$ cat config.mk
export PLATFORM = ihp-sg13g2
export DESIGN_NAME = north_bridge_dispatcher
export DESIGN_NICKNAME = d
export VERILOG_FILES = /design/src/rtl/north_bridge_dispatcher.sv
export SDC_FILE = /design/constraint.sdc
export NUM_CORES = 1
export LEC_CHECK = 0
export BUFFER_PORTS_ARGS = -buffer_cell sg13g2_buf_2
export CAP_MARGIN = 20
export CELL_PAD_IN_SITES_DETAIL_PLACEMENT = 0
export CELL_PAD_IN_SITES_GLOBAL_PLACEMENT = 1
export CORE_MARGIN = 17
export CORE_UTILIZATION = 44
export DETAILED_ROUTE_END_ITERATION = 8
export PLACE_DENSITY = 0.81
export SETUP_SLACK_MARGIN = 0.02
export SYNTH_ARGS = -nofsm -noshare
export SYNTH_HDL_FRONTEND = slang
export SYNTH_SLANG_ARGS = --single-unit
$ cat constraint.sdc
create_clock -name clk -period 1.45 [get_ports clk]
set_input_delay 0.0725 -clock clk [delete_from_list [all_inputs] [get_ports clk]]
set_output_delay 0.0725 -clock clk [all_outputs]
set_load 0.01 [all_outputs]
$ cat src/rtl/north_bridge_dispatcher.sv
`default_nettype none
// ============================================================================
// Module      : north_bridge_dispatcher
// Description : Reads length-prefixed packets from a non-show-ahead FIFO and
//               forwards each payload word to one of three devices (CPU,
//               MMEM, VGA) over a valid/ready handshake. A packet addressed to
//               destination 3, or one whose device stalls a word for TIMEOUT
//               cycles, is drained from the FIFO and counted as dropped.
//
// Ports       : clk          - clock, all state on the rising edge
//               rst_n        - asynchronous active-low reset
//               fifo_q       - FIFO read data, valid the cycle after rdreq
//               fifo_empty   - FIFO holds no words
//               rdreq        - FIFO read strobe, one cycle per word
//               dev_ready    - per-device accept (0 CPU, 1 MMEM, 2 VGA)
//               dev_valid    - one-hot word-valid to the destination device
//               selector_out - destination index of the packet in flight
//               data_out     - payload word presented to the device
//               busy         - high whenever the FSM is not in IDLE
//               pkt_done     - one-cycle pulse per completed packet
//               drop_count   - saturating count of dropped packets
//
// Revision    : 1.0 - initial release
// ============================================================================
module north_bridge_dispatcher #(
   parameter int unsigned TIMEOUT = 255
) (
   input  logic        clk,
   input  logic        rst_n,
   input  logic [15:0] fifo_q,
   input  logic        fifo_empty,
   output logic        rdreq,
   input  logic [2:0]  dev_ready,
   output logic [2:0]  dev_valid,
   output logic [1:0]  selector_out,
   output logic [15:0] data_out,
   output logic        busy,
   output logic        pkt_done,
   output logic [7:0]  drop_count
);

   // Last timer value before a stalled word is abandoned: the word is shown
   // for exactly TIMEOUT cycles, the counter running 0 .. TIMEOUT-1.
   localparam logic [7:0] c_TMO_LAST = 8'(TIMEOUT - 1);
   localparam logic [1:0] c_DEST_DROP = 2'd3;

   typedef enum logic [2:0] {
      S_IDLE       = 3'd0,
      S_HDR        = 3'd1,
      S_PLD_RD     = 3'd2,
      S_PLD_WAIT   = 3'd3,
      S_PLD_SEND   = 3'd4,
      S_DRAIN_RD   = 3'd5,
      S_DRAIN_WAIT = 3'd6
   } state_t;

   state_t      state_q, state_d;
   logic        armed_q;
   logic [1:0]  sel_q, sel_d;
   logic [3:0]  rem_q, rem_d;
   logic [7:0]  tmr_q, tmr_d;
   logic [15:0] data_q, data_d;
   logic        done_q, done_d;
   logic [7:0]  drop_q, drop_d;

   logic        w_drop_evt;
   logic        w_sel_ready;
   logic [1:0]  w_hdr_dest;
   logic [3:0]  w_hdr_len;
   logic        w_unused_hdr;

   assign w_hdr_dest   = fifo_q[15:14];
   assign w_hdr_len    = fifo_q[3:0];
   assign w_unused_hdr = ^fifo_q[13:4];

   // Only the ready bit of the device owning the current packet matters.
   always_comb begin
      w_sel_ready = 1'b0;
      case (sel_q)
         2'd0:    w_sel_ready = dev_ready[0];
         2'd1:    w_sel_ready = dev_ready[1];
         2'd2:    w_sel_ready = dev_ready[2];
         default: w_sel_ready = 1'b0;
      endcase
   end

   // ------------------------------------------------------------------------
   // Next-state and output logic
   // ------------------------------------------------------------------------
   always_comb begin
      state_d    = state_q;
      sel_d      = sel_q;
      rem_d      = rem_q;
      tmr_d      = tmr_q;
      data_d     = data_q;
      done_d     = 1'b0;
      w_drop_evt = 1'b0;
      rdreq      = 1'b0;
      dev_valid  = 3'b000;

      case (state_q)
         S_IDLE: begin
            // armed_q keeps rdreq low until the first edge after reset release
            if (armed_q && !fifo_empty) begin
               rdreq   = 1'b1;
               state_d = S_HDR;
            end
         end

         S_HDR: begin
            sel_d = w_hdr_dest;
            rem_d = w_hdr_len;
            if (w_hdr_dest == c_DEST_DROP) begin
               w_drop_evt = 1'b1;
               if (w_hdr_len == 4'd0) begin
                  done_d  = 1'b1;
                  state_d = S_IDLE;
               end else begin
                  state_d = S_DRAIN_RD;
               end
            end else if (w_hdr_len == 4'd0) begin
               done_d  = 1'b1;
               state_d = S_IDLE;
            end else begin
               state_d = S_PLD_RD;
            end
         end

         S_PLD_RD: begin
            if (!fifo_empty) begin
               rdreq   = 1'b1;
               state_d = S_PLD_WAIT;
            end
         end

         S_PLD_WAIT: begin
            data_d  = fifo_q;
            tmr_d   = 8'd0;
            state_d = S_PLD_SEND;
         end

         S_PLD_SEND: begin
            dev_valid = 3'b001 << sel_q;
            if (w_sel_ready) begin
               rem_d = rem_q - 4'd1;
               if (rem_q == 4'd1) begin
                  done_d  = 1'b1;
                  state_d = S_IDLE;
               end else begin
                  state_d = S_PLD_RD;
               end
            end else if (tmr_q == c_TMO_LAST) begin
               // Abandon this word and flush whatever is left of the packet.
               w_drop_evt = 1'b1;
               rem_d      = rem_q - 4'd1;
               if (rem_q == 4'd1) begin
                  done_d  = 1'b1;
                  state_d = S_IDLE;
               end else begin
                  state_d = S_DRAIN_RD;
               end
            end else begin
               tmr_d = tmr_q + 8'd1;
            end
         end

         S_DRAIN_RD: begin
            if (!fifo_empty) begin
               rdreq   = 1'b1;
               state_d = S_DRAIN_WAIT;
            end
         end

         S_DRAIN_WAIT: begin
            rem_d = rem_q - 4'd1;
            if (rem_q == 4'd1) begin
               done_d  = 1'b1;
               state_d = S_IDLE;
            end else begin
               state_d = S_DRAIN_RD;
            end
         end

         default: begin
            state_d = S_IDLE;
         end
      endcase
   end

   // Saturating drop counter.
   always_comb begin
      drop_d = drop_q;
      if (w_drop_evt && (drop_q != 8'hFF)) begin
         drop_d = drop_q + 8'd1;
      end
   end

   // ------------------------------------------------------------------------
   // State registers
   // ------------------------------------------------------------------------
   always_ff @(posedge clk or negedge rst_n) begin
      if (!rst_n) begin
         state_q <= S_IDLE;
         armed_q <= 1'b0;
         sel_q   <= 2'd0;
         rem_q   <= 4'd0;
         tmr_q   <= 8'd0;
         data_q  <= 16'd0;
         done_q  <= 1'b0;
         drop_q  <= 8'd0;
      end else begin
         state_q <= state_d;
         armed_q <= 1'b1;
         sel_q   <= sel_d;
         rem_q   <= rem_d;
         tmr_q   <= tmr_d;
         data_q  <= data_d;
         done_q  <= done_d;
         drop_q  <= drop_d;
      end
   end

   assign busy         = (state_q != S_IDLE);
   assign selector_out = sel_q;
   assign data_out     = data_q;
   assign pkt_done     = done_q;
   assign drop_count   = drop_q;

endmodule
`default_nettype wire

# Yosys cells after proc, flatten, opt, wreduce, memory -nomap -nowiden
# Cells that the tools add are included.
[totals] out_inout_bits=32 regBits=43 latchBits=0 mem_bits_rw=0 inputBits=22 mem_bits_ro=0 memories=0 word_cells=74
[classes] n_mux=31 div=0 order_cmp=0 multipliers=0 shifts=1 eq_ne=18 bitwise_logic=0 n_addsub=3 reduce_logical=13
[op_table] op="$mux 3" n=9
[op_table] op="$pmux 3 s7" n=1
[op_table] op="$add 8x1->8 const B" n=2
[op_table] op="$mux 8" n=2
[op_table] op="$pmux 8 s2" n=1
[op_table] op="$pmux 4 s3" n=1
[op_table] op="$ne 2x2->1 const B" n=5
[op_table] op="$eq 3x3->1 const B" n=3
[op_table] op="$mux 1" n=9
[op_table] op="$eq 8x8->1 const B" n=1
[op_table] op="$mux 4" n=2
[op_table] op="$ne 8x8->1 const B" n=1
[op_table] op="$eq 3x2->1 const B" n=2
[op_table] op="$pmux 1 s3" n=2
[op_table] op="$reduce_bool 3->1" n=2
[op_table] op="$eq 2x2->1 const B" n=2
[op_table] op="$eq 4x1->1 const B" n=1
[op_table] op="$logic_not 4->1" n=1
[op_table] op="$mux 2" n=2
[op_table] op="$pmux 1 s2" n=2
[op_table] op="$reduce_and 4->1" n=1
[op_table] op="$sub 4x1->4 const B" n=1
[op_table] op="$eq 3x1->1 const B" n=1
[op_table] op="$logic_not 3->1" n=1
[op_table] op="other kinds (10)" n=11

# Longest topological paths before layout
# Gate-level depths: netlist of run 1.
[logic_depth] ltp_word=5 mapped_depth=6 depth_no_buf=5

# Worst setup path before layout of run 1
# No wires, ideal clock.
[synth_path] path_kind="register to register" start="reg sel_q[1], in the netlist selector_out[1]" end="reg tmr_q[7]" path_buffers=0 period_less_slack_ps=1183 arrival_time_ps=1061 stages_incl_launch_ff=6 setup_slack_ps=267 path_cell_list="dfrbpq_1 mux2_1 mux2_2 nor4_2 nor2b_1 mux2_1"
[synth_between] elab_chain_len=4 word_cells_on_any_way=6
[synth_lines] item="start, declared" line="59" text="logic [1:0] sel_q, sel_d;"
[synth_lines] item="start signal, assigned" line="214" text="sel_q <= sel_d;"
[synth_lines] item="$eq 2x2->1, or another cell as far along" line="79" text="case (sel_q)"
[synth_lines] item="$pmux 1 s3 (*)" line="79"
[synth_lines] item="$ne 2x2->1 (no source line) (*)"
[synth_lines] item="$reduce_and 3->1 (no source line) (*)"
[synth_lines] item="end signal, assigned" line="216" text="tmr_q <= tmr_d;"
[synth_lines] item="end, declared" line="61" text="logic [7:0] tmr_q, tmr_d;"
# Every way passes the cells marked *; elsewhere a longest branch is shown, timed or not.
# A chain may end at the register's enable or synchronous reset.

# Worst setup path in the final report of run 1
# Same ends and word-level chain as after synthesis.

==> metrics.cfg, run 1 <==
[grt]
grt_pass1_vias=1865
antenna_found_initial=0
grt_first_pass_wirelength_um=11710
grt_max_degree=9
grt_usage_pct=6.163
grt_overflow=0

[cells_and_area]
antenna_cells=0
multiInputGateArea_um2=1778
fillers=466
syn_to_final_growth_pct=18.54
drive_gt1_share_pct=25.66
nNetsFinal=323
seqCellArea_um2=2107

[timing]
drv_fanout=0
worst_pin_slew_ns=0.3085
maxSlewHeadroom_pct=87.70
rsz0062_at_grt=true
setup_viol=0
tns_ns=0
whs_ns=0.01491
max_freq_mhz=743.3
fin_crit_sh_pct=92.79
finalClockSkew_ns=0.008621
finalMaxSlewViolations=0
hold_viol_final=0
fin_crit_ns=1.345

[placement]
io_buffers=53
hpwl_um=5688
gp_congestion=0.4813

[worst_setup_path]
crit_chain=mux2_1 -> mux2_2 -> nor4_2 -> nor2b_1 -> mux2_1
crit_path_start_kind=flip-flop
max_stage_delay_ns=0.25
worstPathMaxFanout=7
slowest_stage=dfrbpq_1
critPathMostFrequentCell=mux2_1
required_ns=1.56
worst-setup-path-type=flip-flop to flip-flop
cp_data_arrival_time_ns=1.46
end_kind=flip-flop

[yosys]
synth_area_um2=4032
yosys_register_bits=43
yosysWarnings=1
netlist_instances=221
yosysUniqueCellTypes=37
seq_area_frac_synth_pct=52.25
avgSynthCellArea_um2=18.24
synth_fp_nets=243

[die]
dieArea_um2=16830
start_util_pct=46.76
io_pins=54
fp.dieH_um=129.7
core_area_um2=8622
fp.dieW_um=129.7
n_tap_cell=0
num_rows=24

[pwr]
p_per_area_nw_per_um2=926.5
p_leak_nw=265.2
ir_worst_vdd_v=0.006402

[clock_tree]
clkSinkCount=43
cts_tree=done
clk_pin_slew_ns=0.05
cts_hold_buf=0
cts_buffers=9
htree_levels=3
clockRootBuffer=buf_4
clock_path_buffers=2
clk_latency_ns=0.23

[detailed_routing]
wl_um=7281
ant_nets=0
first_iter_violations=122
drc=0
drtPass1Iterations=4
via_count=1745
viasPerCell=5.740
wl_per_cell_um=23.95

[run]
drv_cap=0

[status]
status=finished, final reports clean

[worst_hold_path]
hold_path_class=input port to flip-flop

## power breakdown
group | switching [W] | internal, W | total, W
sequential | 0.000243 | 0.00226 | 0.00250
clock | 0.000276 | 0.000239 | 0.000514
combinational | 0.000707 | 0.000708 | 0.00141
## worst paths after layout
path                            startpoint               to  slack (ns)  depth (start not counted)
setup / recovery           selector_out[1]         tmr_q[7]        0.10                          5
hold / removal                  fifo_q[14]  selector_out[0]        0.01                          3
setup reg to reg           selector_out[1]         tmr_q[7]        0.10                          5
hold reg to reg                data_out[3]      data_out[3]        0.29                          2
max in group asynchronous            rst_n      data_out[8]        0.94                          3
min in group asynchronous            rst_n         rem_q[0]        0.07                          1
## through the flow
stage          util [%]  instance area, um2  setup slack, ns  total power [W]  instances
3_5_place_dp      53.05                4574           0.1235         0.003897        286
6_report          55.43                4779           0.1046         0.004428        304
3_3_place_gp      53.05                4574           0.1289         0.003880        286
4_1_cts           54.88                4732          0.05089         0.004419        300
2_1_floorplan         -                4032           0.2673         0.003411        221
5_1_grt           55.43                4779         0.004164         0.004696        304
## kinds of logic (layout without fill, tap and decap cells)
family / Yosys count / after routing / share of synthesized area (%)
and+or+nand+nor: 94 / 94 / 22.55
DFF: 43 / 43 / 52.25
AOI/OAI and AO/OA: 31 / 31 / 7.648
muxes: 23 / 23 / 10.40
buffers and inverters: 20 / 103 / 3.735
xor gates and xnor gates: 9 / 9 / 3.240
other: 1 / 1 / 0.1800
## what timing repair did
action,CTS,global route
gates resized for setup,0,1
setup endpoints to repair,0,5
setup buffers,0,4
## critical path, delay by kind of cell, from the launching register on
| family | cells | cell delay (ns) |
|---|---|---|
| and+or+nand+nor | 2 | 0.39 |
| muxes | 3 | 0.59 |
| DFF | 1 | 0.25 |
## Yosys cell counts
library cell,instances,area share (%)
nor2_2,1,0.27
nand4_1,4,1.1
nor3_1,8,1.8
nand2b_1,1,0.23
inv_2,1,0.18
a21o_1,3,0.95
or4_1,1,0.36
nor4_1,5,1.4
nor2b_2,1,0.32
mux2_1,22,9.9
and3_1,3,0.95
buf_2,3,0.68
o21ai_1,16,3.6
a221oi_1,2,0.72
xnor2_1,8,2.9
a21oi_1,7,1.6
or2_2,1,0.27
buf_8,1,0.59
nand2b_2,1,0.36
nor3_2,2,0.81
tiehi,1,0.18
buf_1,1,0.18
or4_2,1,0.41
buf_4,1,0.36
and2_1,5,1.1
nor2b_1,8,1.8
a22oi_1,3,0.81
inv_1,13,1.8
nor4_2,3,1.6
xor2_1,1,0.36
nand2_1,20,3.6
and4_1,2,0.72
nand3b_1,2,0.63
nand3_1,8,1.8
nor2_1,17,3.1
dfrbpq_1,43,52
mux2_2,1,0.50
## state kept, by name, summed over array words and instances, names as in the netlist
name and flops:
state_q 3, drop_count 8, armed_q 1, pkt_done 1, tmr_q 8, selector_out 2
rem_q 4, data_out 16
## cell type report
type,count,area share (%)
multi-input combinational,157,37.21
timing repair buffer,75,13.63
sequential,43,44.08
clock buffer,9,2.733
inverter,14,1.632
tie,1,0.1519
clock inverter,5,0.5695
## routing by layer
layer	up-vias	wire (um)	part of all wire, %	track usage (%)
Metal5	-	0	0	0
Metal4	0	70	0.96	0
Metal3	7	2996	41	8.879
Metal2	773	4214	58	16.80
Metal1	965	-	-	-
## cells in the final DEF (no fill, tap or decap), drive strengths merged
cell     n
mux2    23
and4     2
a221oi   2
or4      2
and2     5
o21ai   16
nor2b    9
nor3    10
xnor2    8
a21oi    7
xor2     1
nor2    18
buf     84
nor4     8
a22oi    3
inv     19
nand2   20
dfrbpq  43
a21o     3
nand3b   2
or2      1
nand2b   2
nand4    4
nand3    8
and3     3
tiehi    1
(Power assumes the default switching activity.)
==> run 2, diff against run 1 <==
PLACE_DENSITY = 0.86   (was 0.81)
clock period = 1.49 ns   (was 1.45 ns; I/O delays follow)
==> metrics.cfg, run 2 (synthesis gave the netlist of run 1 again) <==
[status]
status=finished, final reports clean

[timing]
rsz0062_at_grt=false
setup_viol=0
finalMaxSlewViolations=0
max_freq_mhz=751.6
drv_fanout=0
fin_crit_sh_pct=89.30
worst_pin_slew_ns=0.3086
hold_viol_final=0
finalClockSkew_ns=0.006242
fin_crit_ns=1.331
tns_ns=0
maxSlewHeadroom_pct=87.69

[worst_setup_path]
worst-setup-path-type=flip-flop to flip-flop
slowest_stage=dfrbpq_1
max_stage_delay_ns=0.24
end_kind=flip-flop
worstPathMaxFanout=7
cp_data_arrival_time_ns=1.44
required_ns=1.60
crit_chain=mux2_1 -> mux2_2 -> buf_1 -> nor4_2 -> o21ai_1 -> xnor2_1
crit_path_start_kind=flip-flop
rr_worst_depth=6

[die]
core_area_um2=8622
io_pins=54
dieArea_um2=16830
n_tap_cell=0
fp.dieW_um=129.7
start_util_pct=46.76
num_rows=24
fp.dieH_um=129.7

[detailed_routing]
ant_nets=0
wl_um=7243
viasPerCell=6.023
drc=0
first_iter_violations=114
via_count=1819
wl_per_cell_um=23.98
drtPass1Iterations=4

[grt]
grt_usage_pct=6.115
grt_pass1_vias=1841
grt_overflow=0
antenna_found_initial=0
grt_max_degree=9
grt_first_pass_wirelength_um=11690

[pwr]
swShare_pct=27.53
intPower_w=0.003090
ir_worst_vdd_v=0.006378
clock_power_share_pct=11.5
p_leak_nw=264.1
power_frac_seq_pct=56.9
p_per_area_nw_per_um2=892.6
comb_power_share_pct=31.6
switching_power_w=0.001174

[run]
drv_cap=0

[clock_tree]
htree_levels=3
cts_tree=done
clockRootBuffer=buf_4
post-cts-setup-buffers=0
cts_buffers=9
clkSinkCount=43
clock_path_buffers=2
clk_latency_ns=0.23
clk_pin_slew_ns=0.05

[cells_and_area]
fin_area_um2=4777
nNetsFinal=321
largest_register_ffs=16
final_common_cell=buf_2
mostFrequentLayoutCells=buf_2 (54), dfrbpq_1 (43), mux2_1 (22)
fillers=482
syn_to_final_growth_pct=18.50
finish.utilization_pct=55.41
antenna_cells=0
drive_gt1_share_pct=25.50

[worst_hold_path]
whs_path_depth=3
hold_path_class=input port to flip-flop

[placement]
io_buffers=53
hpwl_um=5692
gp_congestion=0.4967
post_dp_cell_area_um2=4572

run 2: cell types whose count changed in the layout (fill, tap and decap cells not counted):
cell           change
buf_1              -2
buf_2              -1
buf_4              -1
dlygate4sd3_1      +2
nand2_1            -1
nand2_2            +1
run 2: power by group through the flow:
stage	registers (W)	clock network, W	logic [W]
final	0.00243	0.000492	0.00135
after global routing	0.00247	0.000556	0.00149
after CTS	0.00242	0.000510	0.00136
after detailed placement	0.00244	0	0.00134
after global placement	0.00243	0	0.00134
after floorplan	0.00244	0	0.000876
run 2: worst max-delay path: cells and delay by family, from the launching register on:
kind                   cells  cell delay, ns
AND/OR/NAND/NOR            1            0.24
multiplexers               2            0.39
AO/OA/AOI/OAI              1            0.11
buffers and inverters      1            0.14
flip-flops                 1            0.24
XOR/XNOR                   1            0.10
run 2: worst paths after layout:
kind / startpoint / end / slack, ns
setup / recovery: selector_out[1] / drop_count[3] / 0.16
hold / removal: fifo_q[14] / selector_out[0] / 0.02
setup reg to reg: selector_out[1] / drop_count[3] / 0.16
hold reg to reg: data_out[3] / data_out[3] / 0.29
max in group asynchronous: rst_n / drop_count[6] / 0.96
min in group asynchronous: rst_n / data_out[9] / 0.09
run 2: timing repair:
action	4_1_cts	5_1_grt
hold buffers	0	2
hold endpoints to repair	0	2
gates resized for setup	0	2
setup endpoints to repair	0	4
run 2: cell type report:
| type | instances | area [um2] | share of cell area (%) |
|---|---|---|---|
| sequential | 43 | 2107 | 44.09 |
| timing repair buffer | 73 | 645.9 | 13.52 |
| multi-input combinational | 157 | 1782 | 37.30 |
| tie | 1 | 7.258 | 0.1519 |
| clock buffer | 9 | 130.6 | 2.735 |
| clock inverter | 5 | 27.22 | 0.5697 |
| inverter | 14 | 78.02 | 1.633 |
run 2: routing by layer:
| layer | global-route usage, % | wire [um] | vias up |
|---|---|---|---|
| Metal1 | - | - | 970 |
| Metal2 | 16.02 | 4033 | 817 |
| Metal3 | 9.291 | 3116 | 32 |
| Metal4 | 0 | 93 | 0 |
| Metal5 | 0 | 0 | - |
run 2: metrics by stage:
stage / total power, W / std cells / hold WS [ns] / setup slack (ns)
floorplan: 0.003319 / 221 / 0.1701 / 0.3073
global placement: 0.003765 / 286 / 0.2507 / 0.2060
detailed placement: 0.003786 / 286 / 0.2526 / 0.1772
CTS: 0.004291 / 300 / 0.004540 / 0.1088
global route: 0.004518 / 302 / 0.001276 / 0.05271
finish: 0.004264 / 302 / 0.02140 / 0.1594
==> run 3, diff against run 2 <==
BUFFER_PORTS_ARGS = -buffer_cell sg13g2_buf_4   (was -buffer_cell sg13g2_buf_2)
==> metrics.cfg, run 3 (synthesis gave the netlist of run 1 again) <==
[clock_tree]
cts_buffers=9
clkSinkCount=43
clk_latency_ns=0.23
post-cts-setup-buffers=0
cts_tree=done
htree_levels=3
clk_pin_slew_ns=0.05
clockRootBuffer=buf_4
clock_path_buffers=2

[cells_and_area]
largest_register_ffs=16
layout.cells.non_filler=299
drive_gt1_share_pct=25.42
fillers=457
syn_to_final_growth_pct=24.84
final_common_cell=buf_4
antenna_cells=0
nNetsFinal=318
mostFrequentLayoutCells=buf_4 (62), dfrbpq_1 (43), mux2_1 (22)
finish.utilization_pct=58.38

[detailed_routing]
topRoutingLayerUsed=Metal4
via_count=1761
ant_nets=0
drc=0
wl_metal3_um=3173
wl_per_cell_um=25.02
drtPass1Iterations=4
wl_metal2_um=4210
first_iter_violations=93
wl_um=7481
viasPerCell=5.890
dr_wl_metal4_um=97

[die]
num_rows=24
io_pins=54
fp.dieW_um=129.7
dieArea_um2=16830
n_tap_cell=0
core_area_um2=8622
fp.dieH_um=129.7
start_util_pct=46.76

[worst_hold_path]
hold_path_class=input port to flip-flop
holdPathEnd=data_out[11]
whs_path_depth=2
hold_path_startpoint=fifo_q[11]

[placement]
pre_cts_slack_ns=0.1674
hpwl_um=5842
dpl.cell_count=283
gp_congestion=0.4939
io_buffers=53

[timing]
fin_crit_ns=1.348
tns_ns=0
finalMaxSlewViolations=0
max_freq_mhz=741.6
fin_crit_sh_pct=90.50
hold_viol_final=0
drv_fanout=0
setup_slack_ns=0.1416
worst_pin_slew_ns=0.3361
maxSlewHeadroom_pct=86.59
finalClockSkew_ns=0.004049
setup_viol=0
rsz0062_at_grt=false

[pwr]
ir_worst_vdd_v=0.007782
p_per_area_nw_per_um2=882.0
p_leak_nw=258.7
swShare_pct=27.10
power_frac_seq_pct=54.8
switching_power_w=0.001203
intPower_w=0.003236
total_power_w=0.004439
clock_power_share_pct=11.2
comb_power_share_pct=34.0

[run]
drv_cap=0

[worst_setup_path]
rr_worst_depth=6
r2r_start=selector_out[1]
crit_path_start_kind=flip-flop
required_ns=1.60
rr_endpoint=drop_count[2]
cp_data_arrival_time_ns=1.46
ff2ff_setup_slack_ns=0.14
worstPathMaxFanout=6
worst-setup-path-type=flip-flop to flip-flop
end_kind=flip-flop

[grt]
grt_first_pass_wirelength_um=11970
grt_max_degree=9
grt_pass1_vias=1871
grt_usage_pct=6.317
antenna_found_initial=0
grt_overflow=0

[status]
status=finished, final reports clean

-- run 3: area by class of cell --
cell class	count	area, um2	area share (%)
sequential	43	2107	41.85
multi-input combinational	157	1771	35.18
timing repair buffer	70	912.6	18.13
clock buffer	9	130.6	2.596
inverter	14	78.02	1.550
clock inverter	5	27.22	0.5407
tie	1	7.258	0.1442
-- run 3: worst max path at each step --
stage | start | endpoint | slack (ns) | depth (start not counted)
final | selector_out[1] | drop_count[2] | 0.14 | 6
after global routing | selector_out[1] | drop_count[2] | 0.04 | 6
after CTS | state_q[2] | dev_valid[2] | 0.1 | 6
after detailed placement | selector_out[1] | drop_count[2] | 0.17 | 6
after global placement | selector_out[1] | drop_count[5] | 0.21 | 6
after floorplan | selector_out[1] | tmr_q[7] | 0.31 | 5
-- run 3: metrics by stage --
step	area, um2	hold slack [ns]
global route	5033	0.008906
floorplan	4032	0.1701
finish	5033	0.03408
detailed placement	4839	0.2448
CTS	5013	0.007787
global placement	4839	0.2438
-- run 3: power by group through the flow --
stage | Sequential [W] | Clock [W] | Combinational (W)
2_1_floorplan | 0.00244 | 0 | 0.000876
3_3_place_gp | 0.00244 | 0 | 0.00148
3_5_place_dp | 0.00245 | 0 | 0.00151
4_1_cts | 0.00244 | 0.000512 | 0.00152
5_1_grt | 0.00248 | 0.000563 | 0.00165
6_report | 0.00243 | 0.000499 | 0.00151
-- run 3: critical path, cell delays in order, from the launching register on --
cell and delay [ns]:
dfrbpq_1 0.24, mux2_1 0.21, mux2_2 0.19, buf_1 0.14, nor4_2 0.24, o21ai_1 0.11, xnor2_1 0.10
-- run 3: per-layer routing --
layer	global-route usage, %	vias up
Metal1	-	961
Metal4	0	0
Metal5	0	-
Metal3	9.477	23
Metal2	16.71	777
-- run 3: what timing repair did --
item                                   4_1_cts  5_1_grt
setup endpoints to repair                    0        2
endpoints found under the hold margin        1        1
gates resized for setup                      0        1
hold buffers                                 1        1
